===== src/rtl/decoder_rll.sv =====
// rtl/decoder_rll.sv - RLL(2,7) NRZI receive decoder with FWFT bit queue and error accounting
module decoder_rll #(
    parameter int QDEPTH    = 8,
    parameter int ERR_CNT_W = 8
) (
    input  logic                 clk_i,
    input  logic                 rst_i,
    input  logic                 line_i,
    input  logic                 line_valid_i,
    output logic                 data_o,
    output logic                 data_valid_o,
    input  logic                 data_ready_i,
    output logic                 code_err_o,
    output logic [ERR_CNT_W-1:0] err_cnt_o,
    output logic                 overflow_o
);
    localparam int PW = $clog2(QDEPTH);
    localparam int CW = PW + 1;

    typedef enum logic {IDLE, COLLECT} state_t;

    state_t            state;
    logic              prev_level;
    logic [6:0]        acc;
    logic [3:0]        len;
    logic [QDEPTH-1:0] mem;
    logic [PW-1:0]     rd_ptr;
    logic [PW-1:0]     wr_ptr;
    logic [CW-1:0]     count;

    logic       code_bit;
    logic [7:0] next_acc;
    logic [3:0] next_len;
    logic       hit;
    logic [3:0] dbits;
    logic [2:0] dlen;
    logic       pop;
    logic       fits;
    logic       push;
    logic       drop;
    logic       word_end;
    logic [CW:0] occ_after;

    assign data_valid_o = (count != '0);
    assign data_o       = data_valid_o & mem[rd_ptr];

    // dbits holds the decoded word with the first data bit in time at bit 0
    always_comb begin
        code_bit = line_i ^ prev_level;
        next_acc = (state == IDLE) ? {7'b0, code_bit} : {acc, code_bit};
        next_len = (state == IDLE) ? 4'd1 : len + 4'd1;
        hit      = 1'b0;
        dbits    = 4'b0000;
        dlen     = 3'd0;
        case (next_len)
            4'd4: begin
                case (next_acc[3:0])
                    4'b1000: begin hit = 1'b1; dbits = 4'b0011; dlen = 3'd2; end
                    4'b0100: begin hit = 1'b1; dbits = 4'b0001; dlen = 3'd2; end
                    default: ;
                endcase
            end
            4'd6: begin
                case (next_acc[5:0])
                    6'b001000: begin hit = 1'b1; dbits = 4'b0110; dlen = 3'd3; end
                    6'b100100: begin hit = 1'b1; dbits = 4'b0010; dlen = 3'd3; end
                    6'b000100: begin hit = 1'b1; dbits = 4'b0000; dlen = 3'd3; end
                    default: ;
                endcase
            end
            4'd8: begin
                case (next_acc)
                    8'b00001000: begin hit = 1'b1; dbits = 4'b1100; dlen = 3'd4; end
                    8'b00100100: begin hit = 1'b1; dbits = 4'b0100; dlen = 3'd4; end
                    default: ;
                endcase
            end
            default: ;
        endcase
        pop       = data_valid_o & data_ready_i;
        occ_after = {1'b0, count} + (CW+1)'(dlen) - (CW+1)'(pop);
        fits      = (occ_after <= (CW+1)'(QDEPTH));
        word_end  = hit || (next_len == 4'd8);
        push      = line_valid_i & hit & fits;
        drop      = line_valid_i & hit & ~fits;
    end

    always_ff @(posedge clk_i) begin
        if (rst_i) begin
            state      <= IDLE;
            prev_level <= 1'b0;
            acc        <= '0;
            len        <= '0;
            rd_ptr     <= '0;
            wr_ptr     <= '0;
            count      <= '0;
            code_err_o <= 1'b0;
            err_cnt_o  <= '0;
            overflow_o <= 1'b0;
        end else begin
            code_err_o <= 1'b0;
            if (line_valid_i) begin
                prev_level <= line_i;
                state      <= COLLECT;
                if (word_end) begin
                    acc <= '0;
                    len <= '0;
                end else begin
                    acc <= next_acc[6:0];
                    len <= next_len;
                end
                if (!hit && next_len == 4'd8) begin
                    code_err_o <= 1'b1;
                    if (err_cnt_o != '1)
                        err_cnt_o <= err_cnt_o + ERR_CNT_W'(1);
                end
                if (drop)
                    overflow_o <= 1'b1;
            end
            // Whole words only: the fit check above already accounts for a same-edge pop
            if (push) begin
                for (int i = 0; i < 4; i++)
                    if (i < int'(dlen))
                        mem[wr_ptr + PW'(i)] <= dbits[i];
                wr_ptr <= wr_ptr + PW'(dlen);
            end
            if (pop)
                rd_ptr <= rd_ptr + PW'(1);
            count <= count + (push ? CW'(dlen) : CW'(0)) - CW'(pop);
        end
    end
endmodule


===== config.mk =====
export PLATFORM = ihp-sg13g2
export DESIGN_NAME = decoder_rll
export DESIGN_NICKNAME = d
export VERILOG_FILES = /design/src/rtl/decoder_rll.sv
export SDC_FILE = /design/constraint.sdc
export NUM_CORES = 1
export LEC_CHECK = 0
export BUFFER_PORTS_ARGS = -buffer_cell sg13g2_buf_4
export CORE_MARGIN = 22
export CORE_UTILIZATION = 54
export CTS_BUF_LIST = sg13g2_buf_8
export DETAILED_ROUTE_END_ITERATION = 12
export PLACE_DENSITY = 0.82
export SYNTH_ARGS = -nofsm -noshare
export SYNTH_HDL_FRONTEND = slang
export SYNTH_SLANG_ARGS = --single-unit

===== constraint.sdc =====
create_clock -name clk_i -period 2.3 [get_ports clk_i]
set_input_delay 0.23 -clock clk_i [delete_from_list [all_inputs] [get_ports clk_i]]
set_output_delay 0.23 -clock clk_i [all_outputs]
set_load 0.02 [all_outputs]

===== ihp-sg13g2_excerpts/config.mk =====
# From ihp-sg13g2/config.mk (excerpt)
# The design's config.mk overrides what is set with ?=.
export DONT_USE_CELLS += \
sg13g2_lgcp_1 \
sg13g2_sighold \
sg13g2_slgcp_1 \
sg13g2_dfrbp_2
export MIN_ROUTING_LAYER    ?= Metal2
export MAX_ROUTING_LAYER    ?= Metal5

===== ihp-sg13g2_excerpts/tech.lef =====
# From ihp-sg13g2/lef/sg13g2_tech.lef (excerpt)
LAYER Metal1
  TYPE ROUTING ;
  DIRECTION HORIZONTAL ;
  PITCH 0.42 ;
  WIDTH 0.16 ;
END Metal1
LAYER Metal2
  TYPE ROUTING ;
  DIRECTION VERTICAL ;
  PITCH 0.48 ;
  WIDTH 0.20 ;
END Metal2
LAYER Metal3
  TYPE ROUTING ;
  DIRECTION HORIZONTAL ;
  PITCH 0.42 ;
  WIDTH 0.20 ;
END Metal3
LAYER Metal4
  TYPE ROUTING ;
  DIRECTION VERTICAL ;
  PITCH 0.48 ;
  WIDTH 0.20 ;
END Metal4
LAYER Metal5
  TYPE ROUTING ;
  DIRECTION HORIZONTAL ;
  PITCH 0.42 ;
  WIDTH 0.20 ;
END Metal5
# From ihp-sg13g2/lef/sg13g2_stdcell.lef (excerpt)
SITE CoreSite
  CLASS CORE ;
  SIZE 0.48 BY 3.78 ;
END CoreSite

===== ihp-sg13g2_excerpts/setRC.tcl =====
# From ihp-sg13g2/setRC.tcl (excerpt)
# Resistance in kohm and capacitance in pF, per um of wire. Final timing uses extracted values instead.
set_layer_rc -layer Metal2 -resistance 2.53519E-03 -capacitance 1.69121E-04
set_layer_rc -layer Metal3 -resistance 1.54329E-03 -capacitance 1.82832E-04
set_layer_rc -layer Metal4 -resistance 6.31424E-04 -capacitance 1.66454E-04
set_layer_rc -layer Metal5 -resistance 6.84051E-04 -capacitance 8.57431E-05
set_wire_rc -signal -resistance 2.07259E-03 -capacitance 1.73072E-04
set_wire_rc -clock -resistance 2.48603E-03 -capacitance 1.44812E-04

===== ihp-sg13g2_excerpts/cells.lib =====
/* An excerpt, not the whole library; the values are those that the flow read. It holds, for a
   selection of cell families, the type with the most instances after synthesis of run 1. It also
   covers part of the worst setup path after synthesis of run 1. Some of that path's arcs have their
   delay table, in full. Where several tables fit an arc's edges, the slowest sets its delay; tables
   that set no delay on this path are left out. Further tables are examples, with their first few
   index points only. Other cells, attributes and tables are omitted. */
/* ihp-sg13g2/lib/sg13g2_stdcell_typ_1p20V_25C.lib */
library (sg13g2_stdcell_typ_1p20V_25C) {
  delay_model : table_lookup;
  capacitive_load_unit (1,pf);
  leakage_power_unit : "1pW";
  time_unit : "1ns";
  voltage_unit : "1V";
  input_threshold_pct_fall : 50;
  input_threshold_pct_rise : 50;
  nom_temperature : 25;
  nom_voltage : 1.2;
  output_threshold_pct_fall : 50;
  output_threshold_pct_rise : 50;
  slew_lower_threshold_pct_fall : 20;
  slew_lower_threshold_pct_rise : 20;
  slew_upper_threshold_pct_fall : 80;
  slew_upper_threshold_pct_rise : 80;
  operating_conditions (sg13g2_stdcell_typ_1p20V_25C) {
    process : 1;
    temperature : 25;
    voltage : 1.2;
  }
  power_lut_template (POWER_7x7ds1) {
    variable_1 : input_transition_time;
    variable_2 : total_output_net_capacitance;
  }
  lu_table_template (TIMING_DELAY_7x7ds1) {
    variable_1 : input_net_transition;
    variable_2 : total_output_net_capacitance;
  }
  power_lut_template (passive_POWER_7x1ds1) {
    variable_1 : input_transition_time;
  }
  cell (sg13g2_a221oi_1) {
    area : 14.5152;
    pin (Y) {
      direction : "output";
      function : "!((A1*A2)+(B1*B2)+C1)";
      timing () {
        related_pin : "A1";
        timing_sense : negative_unate;
        timing_type : combinational;
        when : "(A2 * B1 * !B2 * !C1)";
        cell_rise (TIMING_DELAY_7x7ds1) {
          index_1 ("0.0186, 0.0966, 0.174, 0.3294, 0.6408, 1.263, 2.5074");
          index_2 ("0.001, 0.0234, 0.039, 0.0648, 0.108, 0.18, 0.3");
          values ( \
            "0.10679, 0.30735, 0.444921, 0.671691, 1.05128, 1.68375, 2.7378", \
            "0.135137, 0.3378, 0.475713, 0.703604, 1.08316, 1.71695, 2.77014", \
            "0.154811, 0.360753, 0.498959, 0.72667, 1.1073, 1.73988, 2.79421", \
            "0.183059, 0.401952, 0.541986, 0.770378, 1.15091, 1.784, 2.83895", \
            "0.219355, 0.471195, 0.61993, 0.854234, 1.2376, 1.87153, 2.92674", \
            "0.256057, 0.574737, 0.74316, 0.998888, 1.39894, 2.04265, 3.09675", \
            "0.29415, 0.717137, 0.92849, 1.22462, 1.67253, 2.3567, 3.43885" \
          );
        }
      }
    }
    pin (A1) {
      direction : "input";
      capacitance : 0.00296655;
      rise_capacitance : 0.00294125;
      fall_capacitance : 0.00299185;
    }
    pin (A2) {
      direction : "input";
      capacitance : 0.00300247;
      rise_capacitance : 0.00305076;
      fall_capacitance : 0.00295419;
    }
    pin (B1) {
      direction : "input";
      capacitance : 0.00292453;
      rise_capacitance : 0.00291621;
      fall_capacitance : 0.00293285;
    }
    pin (B2) {
      direction : "input";
      capacitance : 0.00302059;
      rise_capacitance : 0.00308525;
      fall_capacitance : 0.00295594;
    }
    pin (C1) {
      direction : "input";
      capacitance : 0.0028559;
      rise_capacitance : 0.00293337;
      fall_capacitance : 0.00277843;
    }
  }
  cell (sg13g2_dfrbpq_1) {
    area : 48.9888;
    cell_leakage_power : 510.516;
    pin (Q) {
      direction : "output";
      function : "IQ";
    }
    pin (CLK) {
      direction : "input";
      capacitance : 0.00276968;
      rise_capacitance : 0.00296935;
      fall_capacitance : 0.00253673;
      internal_power () {
        rise_power (passive_POWER_7x1ds1) {
          index_1 ("0.0186, 0.0966, 0.174");
          values ( \
            "0.0110468, 0.0106605, 0.0106869" \
          );
        }
      }
    }
    pin (D) {
      direction : "input";
      capacitance : 0.00141962;
      rise_capacitance : 0.00140953;
      fall_capacitance : 0.00142972;
    }
    pin (RESET_B) {
      direction : "input";
      capacitance : 0.00508666;
      rise_capacitance : 0.00509659;
      fall_capacitance : 0.00507838;
    }
    ff (IQ,IQN) {
      clear : "RESET_B'";
      clocked_on : "CLK";
      next_state : "D";
    }
  }
  cell (sg13g2_nand2_1) {
    area : 7.2576;
    cell_leakage_power : 81.2456;
    pin (Y) {
      direction : "output";
      function : "!(A*B)";
    }
    pin (A) {
      direction : "input";
      capacitance : 0.00288593;
      rise_capacitance : 0.00292764;
      fall_capacitance : 0.00284422;
    }
    pin (B) {
      direction : "input";
      capacitance : 0.00297812;
      rise_capacitance : 0.00309603;
      fall_capacitance : 0.0028602;
    }
  }
  cell (sg13g2_nor2_1) {
    area : 7.2576;
    cell_leakage_power : 82.9235;
    pin (Y) {
      direction : "output";
      function : "!(A+B)";
      internal_power () {
        related_pin : "B";
        rise_power (POWER_7x7ds1) {
          index_1 ("0.0186, 0.0966, 0.174");
          index_2 ("0.001, 0.0234");
          values ( \
            "0.00214703, 0.00254861", \
            "0.00206685, 0.00230515", \
            "0.00221496, 0.00228389" \
          );
        }
      }
    }
    pin (A) {
      direction : "input";
      capacitance : 0.00304068;
      rise_capacitance : 0.00301218;
      fall_capacitance : 0.00306918;
    }
    pin (B) {
      direction : "input";
      capacitance : 0.00291906;
      rise_capacitance : 0.00299277;
      fall_capacitance : 0.00284534;
    }
  }
  cell (sg13g2_nor3_1) {
    area : 9.072;
    pin (Y) {
      direction : "output";
      function : "!(A+B+C)";
      timing () {
        related_pin : "C";
        timing_sense : negative_unate;
        timing_type : combinational;
        cell_fall (TIMING_DELAY_7x7ds1) {
          index_1 ("0.0186, 0.0966, 0.174, 0.3294, 0.6408, 1.263, 2.5074");
          index_2 ("0.001, 0.0234, 0.039, 0.0648, 0.108, 0.18, 0.3");
          values ( \
            "0.0238641, 0.073307, 0.106512, 0.161756, 0.253213, 0.406276, 0.661392", \
            "0.0474234, 0.119443, 0.155677, 0.211543, 0.303687, 0.456569, 0.71159", \
            "0.0598103, 0.153787, 0.196343, 0.257812, 0.352501, 0.50582, 0.760773", \
            "0.0751983, 0.2049, 0.259877, 0.334762, 0.441658, 0.601925, 0.857949", \
            "0.0941247, 0.279164, 0.354322, 0.453758, 0.587643, 0.774778, 1.05012", \
            "0.113784, 0.379457, 0.488376, 0.625412, 0.808695, 1.04882, 1.38001", \
            "0.127289, 0.50184, 0.662337, 0.86494, 1.12072, 1.45502, 1.88945" \
          );
        }
      }
    }
    pin (A) {
      direction : "input";
      capacitance : 0.00301098;
      rise_capacitance : 0.00297013;
      fall_capacitance : 0.00305182;
    }
    pin (B) {
      direction : "input";
      capacitance : 0.00302226;
      rise_capacitance : 0.00301265;
      fall_capacitance : 0.00303188;
    }
    pin (C) {
      direction : "input";
      capacitance : 0.00289876;
      rise_capacitance : 0.00297618;
      fall_capacitance : 0.00282134;
    }
  }
  cell (sg13g2_o21ai_1) {
    area : 9.072;
    cell_leakage_power : 126.64;
    pin (Y) {
      direction : "output";
      function : "!((A1+A2)*B1)";
      timing () {
        related_pin : "B1";
        timing_sense : negative_unate;
        timing_type : combinational;
        when : "(!A1 * A2)";
        cell_fall (TIMING_DELAY_7x7ds1) {
          index_1 ("0.0186, 0.0966, 0.174, 0.3294, 0.6408, 1.263, 2.5074");
          index_2 ("0.001, 0.0234, 0.039, 0.0648, 0.108, 0.18, 0.3");
          values ( \
            "0.0305325, 0.125421, 0.189685, 0.295857, 0.473533, 0.769475, 1.2627", \
            "0.0513187, 0.164905, 0.230136, 0.336448, 0.514298, 0.81075, 1.30396", \
            "0.0623565, 0.198658, 0.268314, 0.376429, 0.554242, 0.850408, 1.34397", \
            "0.0764785, 0.250706, 0.332275, 0.450627, 0.633447, 0.929889, 1.42266", \
            "0.0946925, 0.325776, 0.429484, 0.57201, 0.778373, 1.08925, 1.58432", \
            "0.116567, 0.429012, 0.565673, 0.750947, 1.00547, 1.36629, 1.89842", \
            "0.139551, 0.558188, 0.747135, 0.995308, 1.33004, 1.78661, 2.42144" \
          );
        }
      }
    }
    pin (A1) {
      direction : "input";
      capacitance : 0.00337155;
      rise_capacitance : 0.00346418;
      fall_capacitance : 0.00327892;
    }
    pin (A2) {
      direction : "input";
      capacitance : 0.0033406;
      rise_capacitance : 0.00352754;
      fall_capacitance : 0.00315366;
    }
    pin (B1) {
      direction : "input";
      capacitance : 0.00320963;
      rise_capacitance : 0.00329962;
      fall_capacitance : 0.00311964;
    }
  }
}

---- The excerpt's cells in the synthesized netlist of run 1 ----
cells by type
  cell                           number  area of all instances (sq um)
  nor2_1                         42      304.8
  dfrbpq_1                       41      2008.5
  o21ai_1                        31      281.2
  nand2_1                        25      181.4
  nor3_1                         12      108.9
  a221oi_1                       2       29.0
  types not in the excerpt (30)  222     2427.1
  total                          375     5341.1

---- Worst setup path after synthesis of run 1, arc by arc ----
Ideal clock, no wire load.
launch
  path kind ............................... reg-to-reg
  launch clock arrival .................... 0.0000 ns
arcs
  cell      pins      transitions   input transition (ns)  output load (pF)  cell delay (ns)
  dfrbpq_1  CLK to Q  rise to rise  0.0000                 0.0087            0.1698
  buf_8     A to X    rise to rise  0.0467                 0.0296            0.0808
  nand3b_1  C to Y    rise to fall  0.0294                 0.0170            0.1612
  nor4_2    D to Y    fall to rise  0.1666                 0.0130            0.1778
  nand4_1   D to Y    rise to fall  0.1834                 0.0083            0.1892
  nand4_1   C to Y    fall to rise  0.1386                 0.0068            0.0970
  o21ai_1   B1 to Y   rise to fall  0.0766                 0.0036            0.0583
  buf_4     A to X    fall to fall  0.0443                 0.0230            0.0902
  a221oi_1  A1 to Y   fall to rise  0.0332                 0.0056            0.1536
  and4_1    D to X    rise to rise  0.1424                 0.0030            0.1872
  nor3_1    C to Y    rise to fall  0.0402                 0.0014            0.0314
at the end point
  arrival ................................. 1.3964 ns
  required time ........................... 2.1748 ns
  setup slack ............................. 0.7783 ns

==> key figures, run 1 <==
GRT
  – All-Layer GR Usage: 7.11%
  – Vias in the first global route: 2745
  – First-pass GRT wire length: 16400 um
  – Largest net degree at the start of global routing: 9
  – GRT overflow: 0
  – Initial antenna violation count: 0

Setup path
  – CP Capture Type: register
  – CP dominant cell by count: nand3_1
  – FF-to-FF End: mem[3]$_DFFE_PP_
  – R2R depth: 8
  – R2R Setup Slk: 0.32 ns
  – Crit path largest cell delay: 0.27 ns
  – CP top delay family: simple AND/OR/NAND/NOR gates
  – R2R Path Start: acc[1]$_SDFFE_PP0P_
  – Setup CP Type: reg -> reg
  – Worst EP arrival: 2.02 ns
  – Type of origin of the critical path: register
  – Worst-path cell chain: nand2b_1, o21ai_1, nand3_1, nand3_1, buf_1, nand3_1, nand2b_1, o21ai_1
  – Data required time of the worst path: 2.34 ns
  – CP max-delay cell: o21ai_1
  – Worst-path fanout max: 7
  – CP Buf/Inv Count: 1

Placement
  – Port Buffers: 16
  – Hpwl dp: 7970 um
  – RD Place Congestion: 0.471
  – Placement Cell Area: 0.00582 sq mm

STA
  – Slew @ Worst Pin: 0.428 ns
  – Hold Violations, Final: 0
  – Worst Skew: 0.00433 ns
  – # setup viols final: 0
  – TNS Setup: 0 ns
  – Max-fanout violation count: 0
  – Relative slew slack: 82.9%
  – Minimum clock period: 1.98 ns
  – Ratio of final minimum period to clock period: 85.9%
  – Fin. max-slew vios: 0
  – Max Clk Rate: 506 MHz
  – RSZ-0062 raised after global routing: false

Detailed routing
  – Drt pass-1 iters: 4
  – DR iter-0 viols: 222
  – Detail Route Antenna Nets: 0
  – Drt total wl: 10000 um
  – DR vias: 2840
  – Remaining DRCs: 0
  – Routed WL per cell: 22.5 um
  – Vias per std cell: 6.35

CTS
  – Worst-path clk slew: 0.03 ns
  – Post-CTS sizing: 0
  – CTS Root Cell: buf_8
  – CTS tree: built
  – Worst skew pair latency: 0.17 ns
  – CTS sink cnt: 41
  – Post-CTS Setup Bufs: 0
  – CTS Buf Count: 9
  – Hold_buf cts: 0
  – # H-tree levels: 3
  – CTS max path bufs: 2

Power and ir drop
  – PD cells: 313 mW/mm^2
  – Tot Pwr: 1900 uW
  – Worst IR drop on VDD: 2.62 mV
  – Static Leak: 0.254 uW

Die
  – Die height: 143 um
  – Starting Density: 54.7%
  – Top Ports: 17
  – Area of the die: 0.0206 sq mm
  – Core ar.: 0.00977 sq mm
  – Tap Count: 0
  – Die Width: 143 um
  – Row count: 26

Logic synthesis
  – Synthesized flop and latch total: 41
  – Simple-Gate Fraction of Synth Area: 31.6%
  – Share of the synthesized area in the top cell type: 37.6%
  – Top cells by area, synth: dfrbpq_1 38%, nor2_1 5.7%, o21ai_1 5.3%
  – Post-synth top area cell: dfrbpq_1
  – Seq/Total Area, Yosys: 37.6%
  – Synth cell types: 36
  – Mapped Area: 0.00534 sq mm
  – XOR/XNOR share of the synthesized area: 5.44%
  – Compound-cell area share of the yosys netlist: 15.6%
  – Syn_area_per_cell: 14.2 sq um
  – Yosys warns: 1
  – Multiplexer area fraction after synthesis: 4.14%
  – Mapped Cells: 375
  – Main combinational cell family by area after synthesis: simple AND/OR/NAND/NOR gates

Hold path
  – Cell depth of the worst hold path: 3
  – Min-Delay Endpoint: prev_level$_SDFFE_PP0P_
  – Worst hold start: line_i
  – Tightest Hold Check Type: in -> reg

Job
  – Max-cap violations: 0

Cells and area
  – Design Area, Final: 0.00607 sq mm
  – Ant diodes: 0
  – Area Overhead vs Synth: 13.6%
  – Final Net Count: 447
  – Core Util, Final: 62.2%
  – Share of cells above drive strength 1: 6.94%

Outcome
  – Status: completed
[registers in the layout, indices dropped and copies added, names as in the netlist]
signal	flops
state	1
wr_ptr	3
count	4
overflow_o	1
err_cnt_o	8
acc	7
len	4
prev_level	1
rd_ptr	3
code_err_o	1
mem	8
[layout by cell type, fill, tap and decap left out]
cell,n
or4_1,2
nand2_1,25
nor4_2,1
and3_1,6
or2_1,2
tiehi,41
mux2_1,8
or3_1,2
a21oi_2,1
a22oi_1,14
nor4_1,6
nand4_1,16
nor3_1,12
mux4_1,2
buf_4,16
a21o_1,11
and4_1,5
nor2_2,1
a221oi_1,2
o21ai_1,31
nor3_2,2
and2_1,9
xnor2_1,8
nand3b_1,6
nand2b_1,16
xor2_1,12
nand3_1,24
buf_1,21
nor2b_1,4
buf_8,9
a21oi_1,24
nand2_2,1
inv_1,24
nor2_1,42
dfrbpq_1,41
[Yosys cell counts]
master / count
nor2_1: 42
inv_1: 17
a221oi_1: 2
nand2b_1: 16
nand3b_1: 6
buf_8: 2
nor4_2: 1
buf_2: 3
o21ai_1: 31
xnor2_1: 8
buf_4: 1
nor2b_1: 4
or4_1: 2
and3_1: 6
nor2_2: 1
mux4_1: 2
a21oi_1: 24
a21oi_2: 1
nor3_1: 12
and2_1: 9
or2_1: 2
nand2_1: 25
or3_1: 2
nor4_1: 6
nor3_2: 2
xor2_1: 12
tiehi: 1
a21o_1: 11
nand3_1: 24
dfrbpq_1: 41
buf_1: 15
a22oi_1: 14
and4_1: 5
mux2_1: 8
nand2_2: 1
nand4_1: 16
[layer usage]
layer,wire length [um],global-route usage [%]
Metal4,506,0.0934
Metal2,5250,18.8
Metal5,0,0
Metal3,4290,10.6
[final cells by class]
type | count | area [sq um]
fill | 542 | 3700
multi-input combinational | 295 | 3040
sequential | 41 | 2010
timing repair buffer | 37 | 385
tie | 41 | 298
clock buffer | 9 | 212
inverter | 17 | 92.5
clock inverter | 7 | 38.1
[through the flow]
stage | cells | hold WS, ns | worst slack (ns)
after floorplan | 415 | 0.262 | 0.778
after global placement | 431 | 0.279 | 0.455
after detailed placement | 431 | 0.283 | 0.333
after CTS | 447 | 0.235 | 0.385
after global routing | 447 | 0.242 | 0.198
final | 447 | 0.243 | 0.323
[power by group]
part	switching, uW	internal [uW]
clock	199	297
combinational	186	164
sequential	37.1	1020
[worst min-delay path, cell delays in order]
cell and delay [ns]:
buf_4 0.06, nand2_1 0.04, a21oi_1 0.05
[cell families (layout without fill, tap and decap cells)]
kind of cell	count (synthesis)	in the layout
AND/OR/NAND/NOR	182	182
AO/OA/AOI/OAI	83	83
buffers and inverters	38	70
multiplexers	10	10
other	1	41
XOR/XNOR	20	20
flip-flops	41	41
[worst max path at each step]
stage,start,endpoint,slack (ns),depth (start not counted)
CTS,acc[1]$_SDFFE_PP0P_,mem[3]$_DFFE_PP_,0.38,8
floorplan,len[2]$_SDFFE_PP0P_,count[2]$_SDFF_PP0_,0.78,10
global route,acc[1]$_SDFFE_PP0P_,mem[3]$_DFFE_PP_,0.20,8
global placement,line_i,mem[3]$_DFFE_PP_,0.46,9
detailed placement,line_i,mem[3]$_DFFE_PP_,0.33,9
finish,acc[1]$_SDFFE_PP0P_,mem[3]$_DFFE_PP_,0.32,8
Power figures use the tool's default switching activity.
==> run 2, diff against run 1 <==
- ABC_CLOCK_PERIOD_IN_PS: not set -> 2300
- CORE_MARGIN: 22 -> 20
- CTS_BUF_LIST: sg13g2_buf_8 -> not set
==> run 2 against run 1 <==
- combinational power barely moved
- via count down 1.2%
- clock power decreased by 34%
- register-to-register slack better by 0.05 ns
- design area shrank 1.2%
- worst hold slack worse by 0.057 ns
- count of clock-buffer cells in the layout unchanged
- sequential power about the same
==> key figures, run 2 (synthesized netlist as in run 1, its figures left out) <==
Die
  – Die height: 139 um
  – Top Ports: 17
  – Die Width: 139 um
  – Row count: 25
  – Core ar.: 0.00934 sq mm
  – Starting Density: 57.2%
  – Area of the die: 0.0194 sq mm
  – Tap Count: 0

Cells and area
  – Register area: 0.00201 sq mm
  – Share of cells above drive strength 1: 6.92%
  – Largest regs: err_cnt_o: 8 flops, mem: 8 flops, acc: 7 flops
  – Area Overhead vs Synth: 12.2%
  – Most frequent cells in the layout: 42 x nor2_1, 41 x dfrbpq_1, 41 x tiehi
  – Multi-input logic area: 0.00304 sq mm
  – Core Util, Final: 64.2%
  – Final std cells w/o fill: 448
  – Ant diodes: 0
  – Fillers: 524
  – Final Net Count: 448
  – Most common cell after layout, fill and taps aside: nor2_1

CTS
  – Worst skew pair latency: 0.23 ns
  – Post-CTS Setup Bufs: 0
  – Hold_buf cts: 0
  – CTS sink cnt: 41
  – CTS tree: built
  – CTS Buf Count: 9
  – Post-CTS sizing: 0
  – CTS max path bufs: 2
  – CTS Root Cell: buf_4
  – Worst-path clk slew: 0.05 ns
  – # H-tree levels: 3

Setup path
  – CP Buf/Inv Count: 1
  – Worst EP arrival: 2.03 ns
  – Worst-path fanout max: 7
  – R2R depth: 8
  – R2R Path Start: acc[1]$_SDFFE_PP0P_
  – Crit path from: acc[1]$_SDFFE_PP0P_
  – CP Capture Type: register
  – Data required time of the worst path: 2.40 ns
  – Setup CP Type: reg -> reg
  – Cell depth of the worst setup path: 8
  – Type of origin of the critical path: register
  – Worst-path cell chain: nand2b_1, o21ai_1, nand3_1, nand3_1, buf_1, nand3_1, nand2b_1, o21ai_1
  – Crit path largest cell delay: 0.29 ns
  – CP dominant cell by count: nand3_1
  – CP top delay family: simple AND/OR/NAND/NOR gates
  – CP max-delay cell: o21ai_1

GRT
  – All-Layer GR Usage: 7.19%
  – Largest net degree at the start of global routing: 9
  – First-pass GRT wire length: 16100 um
  – Initial antenna violation count: 0
  – Vias in the first global route: 2719
  – GRT overflow: 0

Placement
  – Port Buffers: 16
  – DP Cell Count: 432
  – Hpwl dp: 7970 um
  – RD Place Congestion: 0.473

STA
  – Slew @ Worst Pin: 0.416 ns
  – TNS Setup: 0 ns
  – Max-fanout violation count: 0
  – Fin. max-slew vios: 0
  – Minimum clock period: 1.93 ns
  – Hold Violations, Final: 0
  – RSZ-0062 raised after global routing: false
  – Worst Skew: 0.00787 ns
  – Max Clk Rate: 518 MHz
  – Relative slew slack: 83.4%
  – # setup viols final: 0
  – WHS: 0.186 ns
  – Ratio of final minimum period to clock period: 83.9%

Detailed routing
  – Vias per std cell: 6.26
  – Remaining DRCs: 0
  – Drt pass-1 iters: 4
  – Detail Route Antenna Nets: 0
  – Routed WL per cell: 22.3 um
  – Drt total wl: 9980 um
  – DR vias: 2806
  – DR iter-0 viols: 189

Hold path
  – Cell depth of the worst hold path: 3
  – Worst hold start: line_i
  – Tightest Hold Check Type: in -> reg

Job
  – Max-cap violations: 0

Power and ir drop
  – PD cells: 288 mW/mm^2
  – Static Leak: 0.226 uW
  – Worst IR drop on VDD: 3.83 mV

Outcome
  – Status: completed
-- run 2: through the flow --
step / power, uW / setup slack (ns) / instance area (sq um)
finish: 1730 / 0.370 / 5990
global route: 1800 / 0.226 / 5990
CTS: 1730 / 0.410 / 5990
detailed placement: 1410 / 0.390 / 5830
global placement: 1410 / 0.468 / 5830
floorplan: 1320 / 0.778 / 5630
-- run 2: where the power goes --
part           switching, uW  internal (uW)
combinational            189            164
sequential              35.2           1020
clock                    172            153
total                    397           1330
-- run 2: layer usage --
layer   vias to the layer above  routed length (um)  global-route usage, %
Metal3                       83                4170                   10.8
Metal2                     1256                5310                   19.0
Metal4                        0                 493                      0
Metal1                     1467                   -                      -
Metal5                        -                   0                      0
-- run 2: final cells by class --
class,instances,area share [%]
Clock buffer,9,2.18
Clock inverter,7,0.636
Inverter,17,1.54
Multi-Input combinational cell,295,50.6
Sequential cell,41,33.5
Tie cell,41,4.96
Timing Repair Buffer,38,6.54
-- run 2: worst min-delay path, delay by kind of cell --
kind	cells	cell delay, ns
and+or+nand+nor	1	0.04
buffers and inverters	1	0.06
AOI/OAI and AO/OA	1	0.05
-- run 2: final timing paths --
check / end / slack, ns
setup / recovery: mem[3]$_DFFE_PP_ / 0.37
hold / removal: prev_level$_SDFFE_PP0P_ / 0.19
setup reg to reg: mem[3]$_DFFE_PP_ / 0.37
hold reg to reg: len[3]$_SDFFE_PP0P_ / 0.29
==> run 3, diff against run 2 <==
- ABC_CLOCK_PERIOD_IN_PS: 2300 -> 1900
- clock period: 2.3 -> 1.9 ns (I/O delays scaled with it)
==> run 3 against run 2 <==
- fmax is 5.6% higher
- core utilization rose by 1.2 points
- power increased by 21%
- clock power grew 19%
- critical path depth is the same
- sequential cell count did not move
- design area up 1.9%
- routed wire length up 4.6%
- die area stayed put
- non-clock buffer count grew 12
- clock skew down 0.0015 ns
- critical path type unchanged
- critical endpoint is now mem[0]$_DFFE_PP_
- highest routed layer is now Metal5
==> key figures, run 3 (synthesized netlist as in run 1, its figures left out) <==
Power and ir drop
  – Worst IR drop on VDD: 3.97 mV
  – Clock Power Share: 18.4%
  – PD cells: 343 mW/mm^2
  – Comb pwr share: 20.6%
  – Sw Ratio: 23.1%
  – Pint: 1610 uW
  – P_sw: 484 uW
  – Static Leak: 0.222 uW
  – Sequential fraction of design power: 60.9%
  – Tot Pwr: 2100 uW

STA
  – Fin. max-slew vios: 0
  – Worst Skew: 0.00640 ns
  – Minimum clock period: 1.83 ns
  – Max-fanout violation count: 0
  – Max Clk Rate: 547 MHz
  – Slew @ Worst Pin: 0.305 ns
  – # setup viols final: 0
  – Relative slew slack: 87.8%
  – Ratio of final minimum period to clock period: 96.1%
  – WHS: 0.123 ns
  – Hold Violations, Final: 0

Cells and area
  – Fillers: 512
  – Design Area, Final: 0.00611 sq mm
  – Most common cell after layout, fill and taps aside: nor2_1
  – Ant diodes: 0
  – Final Net Count: 460
  – Most frequent cells in the layout: 42 x nor2_1, 41 x dfrbpq_1, 41 x tiehi
  – Area Overhead vs Synth: 14.4%
  – Largest regs: err_cnt_o: 8 flops, mem: 8 flops, acc: 7 flops
  – Share of cells above drive strength 1: 7.39%

GRT
  – Vias in the first global route: 2663
  – First-pass GRT wire length: 16500 um
  – GRT overflow: 0
  – All-Layer GR Usage: 7.36%
  – Largest net degree at the start of global routing: 9
  – Initial antenna violation count: 0

CTS
  – CTS max path bufs: 2
  – # H-tree levels: 3
  – CTS Root Cell: buf_4
  – Worst skew pair latency: 0.23 ns
  – CTS tree: built
  – Hold_buf cts: 0
  – Worst-path clk slew: 0.05 ns
  – CTS Buf Count: 9
  – CTS sink cnt: 41

Setup path
  – CP max-delay cell: nand3_1
  – CP top delay family: simple AND/OR/NAND/NOR gates
  – Worst-path cell chain: xor2_1, nor3_2, buf_1, and3_1, nand3b_1, nand3_1, nand3b_1, o21ai_1
  – Worst EP arrival: 1.93 ns
  – Type of origin of the critical path: register
  – Setup CP Type: reg -> reg
  – R2R depth: 8
  – CP Buf/Inv Count: 1
  – Worst-path fanout max: 8
  – Crit path largest cell delay: 0.25 ns
  – Data required time of the worst path: 2.00 ns
  – CP Capture Type: register
  – CP dominant cell by count: nand3b_1
  – Cell depth of the worst setup path: 8

Detailed routing
  – DR iter-0 viols: 251
  – Detail Route Antenna Nets: 0
  – Drt pass-1 iters: 5
  – Routed WL per cell: 22.7 um
  – Drt total wl: 10400 um
  – Remaining DRCs: 0
  – DR vias: 2931
  – Vias per std cell: 6.37

Die
  – Row count: 25
  – Top Ports: 17
  – Die Width: 139 um
  – Die height: 139 um
  – Area of the die: 0.0194 sq mm
  – Tap Count: 0
  – Starting Density: 57.2%
  – Core ar.: 0.00934 sq mm

Outcome
  – Status: completed

Placement
  – RD Place Congestion: 0.463
  – Hpwl dp: 8260 um
  – Port Buffers: 16
  – Placement Cell Area: 0.00588 sq mm

Job
  – Max-cap violations: 0

Hold path
  – Cell depth of the worst hold path: 2
  – Tightest Hold Check Type: in -> reg
## run 3: cell count changes in the layout (fill, tap and decap cells not counted)
cell / change
buf_8: +1
nor4_2: +1
buf_1: +10
buf_2: +1
nor4_1: -1
## run 3: layer usage
layer | wire (um) | vias to the layer above | GRT usage (%)
Metal5 | 24 | - | 0
Metal4 | 526 | 4 | 0
Metal3 | 4390 | 114 | 10.9
Metal2 | 5500 | 1322 | 19.6
Metal1 | - | 1491 | -
## run 3: metrics by stage
step,instances,setup WS (ns),setup TNS (ns),util (%)
floorplan,415,0.378,0,-
global placement,439,0.124,0,62.9
detailed placement,439,0.0840,0,62.9
CTS,455,0.0827,0,64.7
global route,460,-0.0248,-0.0429,65.4
finish,460,0.0732,0,65.4
## run 3: cell type report
cell class | instances | area, sq um | area share, %
tie cells | 41 | 298 | 4.87
flip-flops and latches | 41 | 2010 | 32.9
multi-input cells | 295 | 3050 | 49.9
clock buffers | 9 | 131 | 2.14
inverters | 17 | 92.5 | 1.51
clock inverters | 7 | 38.1 | 0.624
repair buffers | 50 | 497 | 8.14
## run 3: power by group through the flow
stage	sequential, uW	clock [uW]	combinational, uW
after floorplan	1270	0	318
after global placement	1290	0	413
after detailed placement	1290	0	426
after CTS	1280	398	428
after global routing	1280	425	475
final	1280	387	433
## run 3: worst reg2reg max path, stage delays in order, from the launching register on
cell,delay (ns)
dfrbpq_1,0.22
xor2_1,0.17
nor3_2,0.24
buf_1,0.20
and3_1,0.23
nand3b_1,0.17
nand3_1,0.25
nand3b_1,0.16
o21ai_1,0.05
## run 3: worst paths after layout
path | start | to | slack, ns
setup / recovery | prev_level$_SDFFE_PP0P_ | mem[0]$_DFFE_PP_ | 0.07
hold / removal | rst_i | err_cnt_o[0]$_SDFFE_PP0P_ | 0.12
setup reg to reg | prev_level$_SDFFE_PP0P_ | mem[0]$_DFFE_PP_ | 0.07
hold reg to reg | len[3]$_SDFFE_PP0P_ | len[3]$_SDFFE_PP0P_ | 0.29
## run 3: timing repair
item                                    4_1_cts  5_1_grt
gates resized for setup                       0        1
setup buffers                                 0        5
endpoints found under the setup margin        0       14
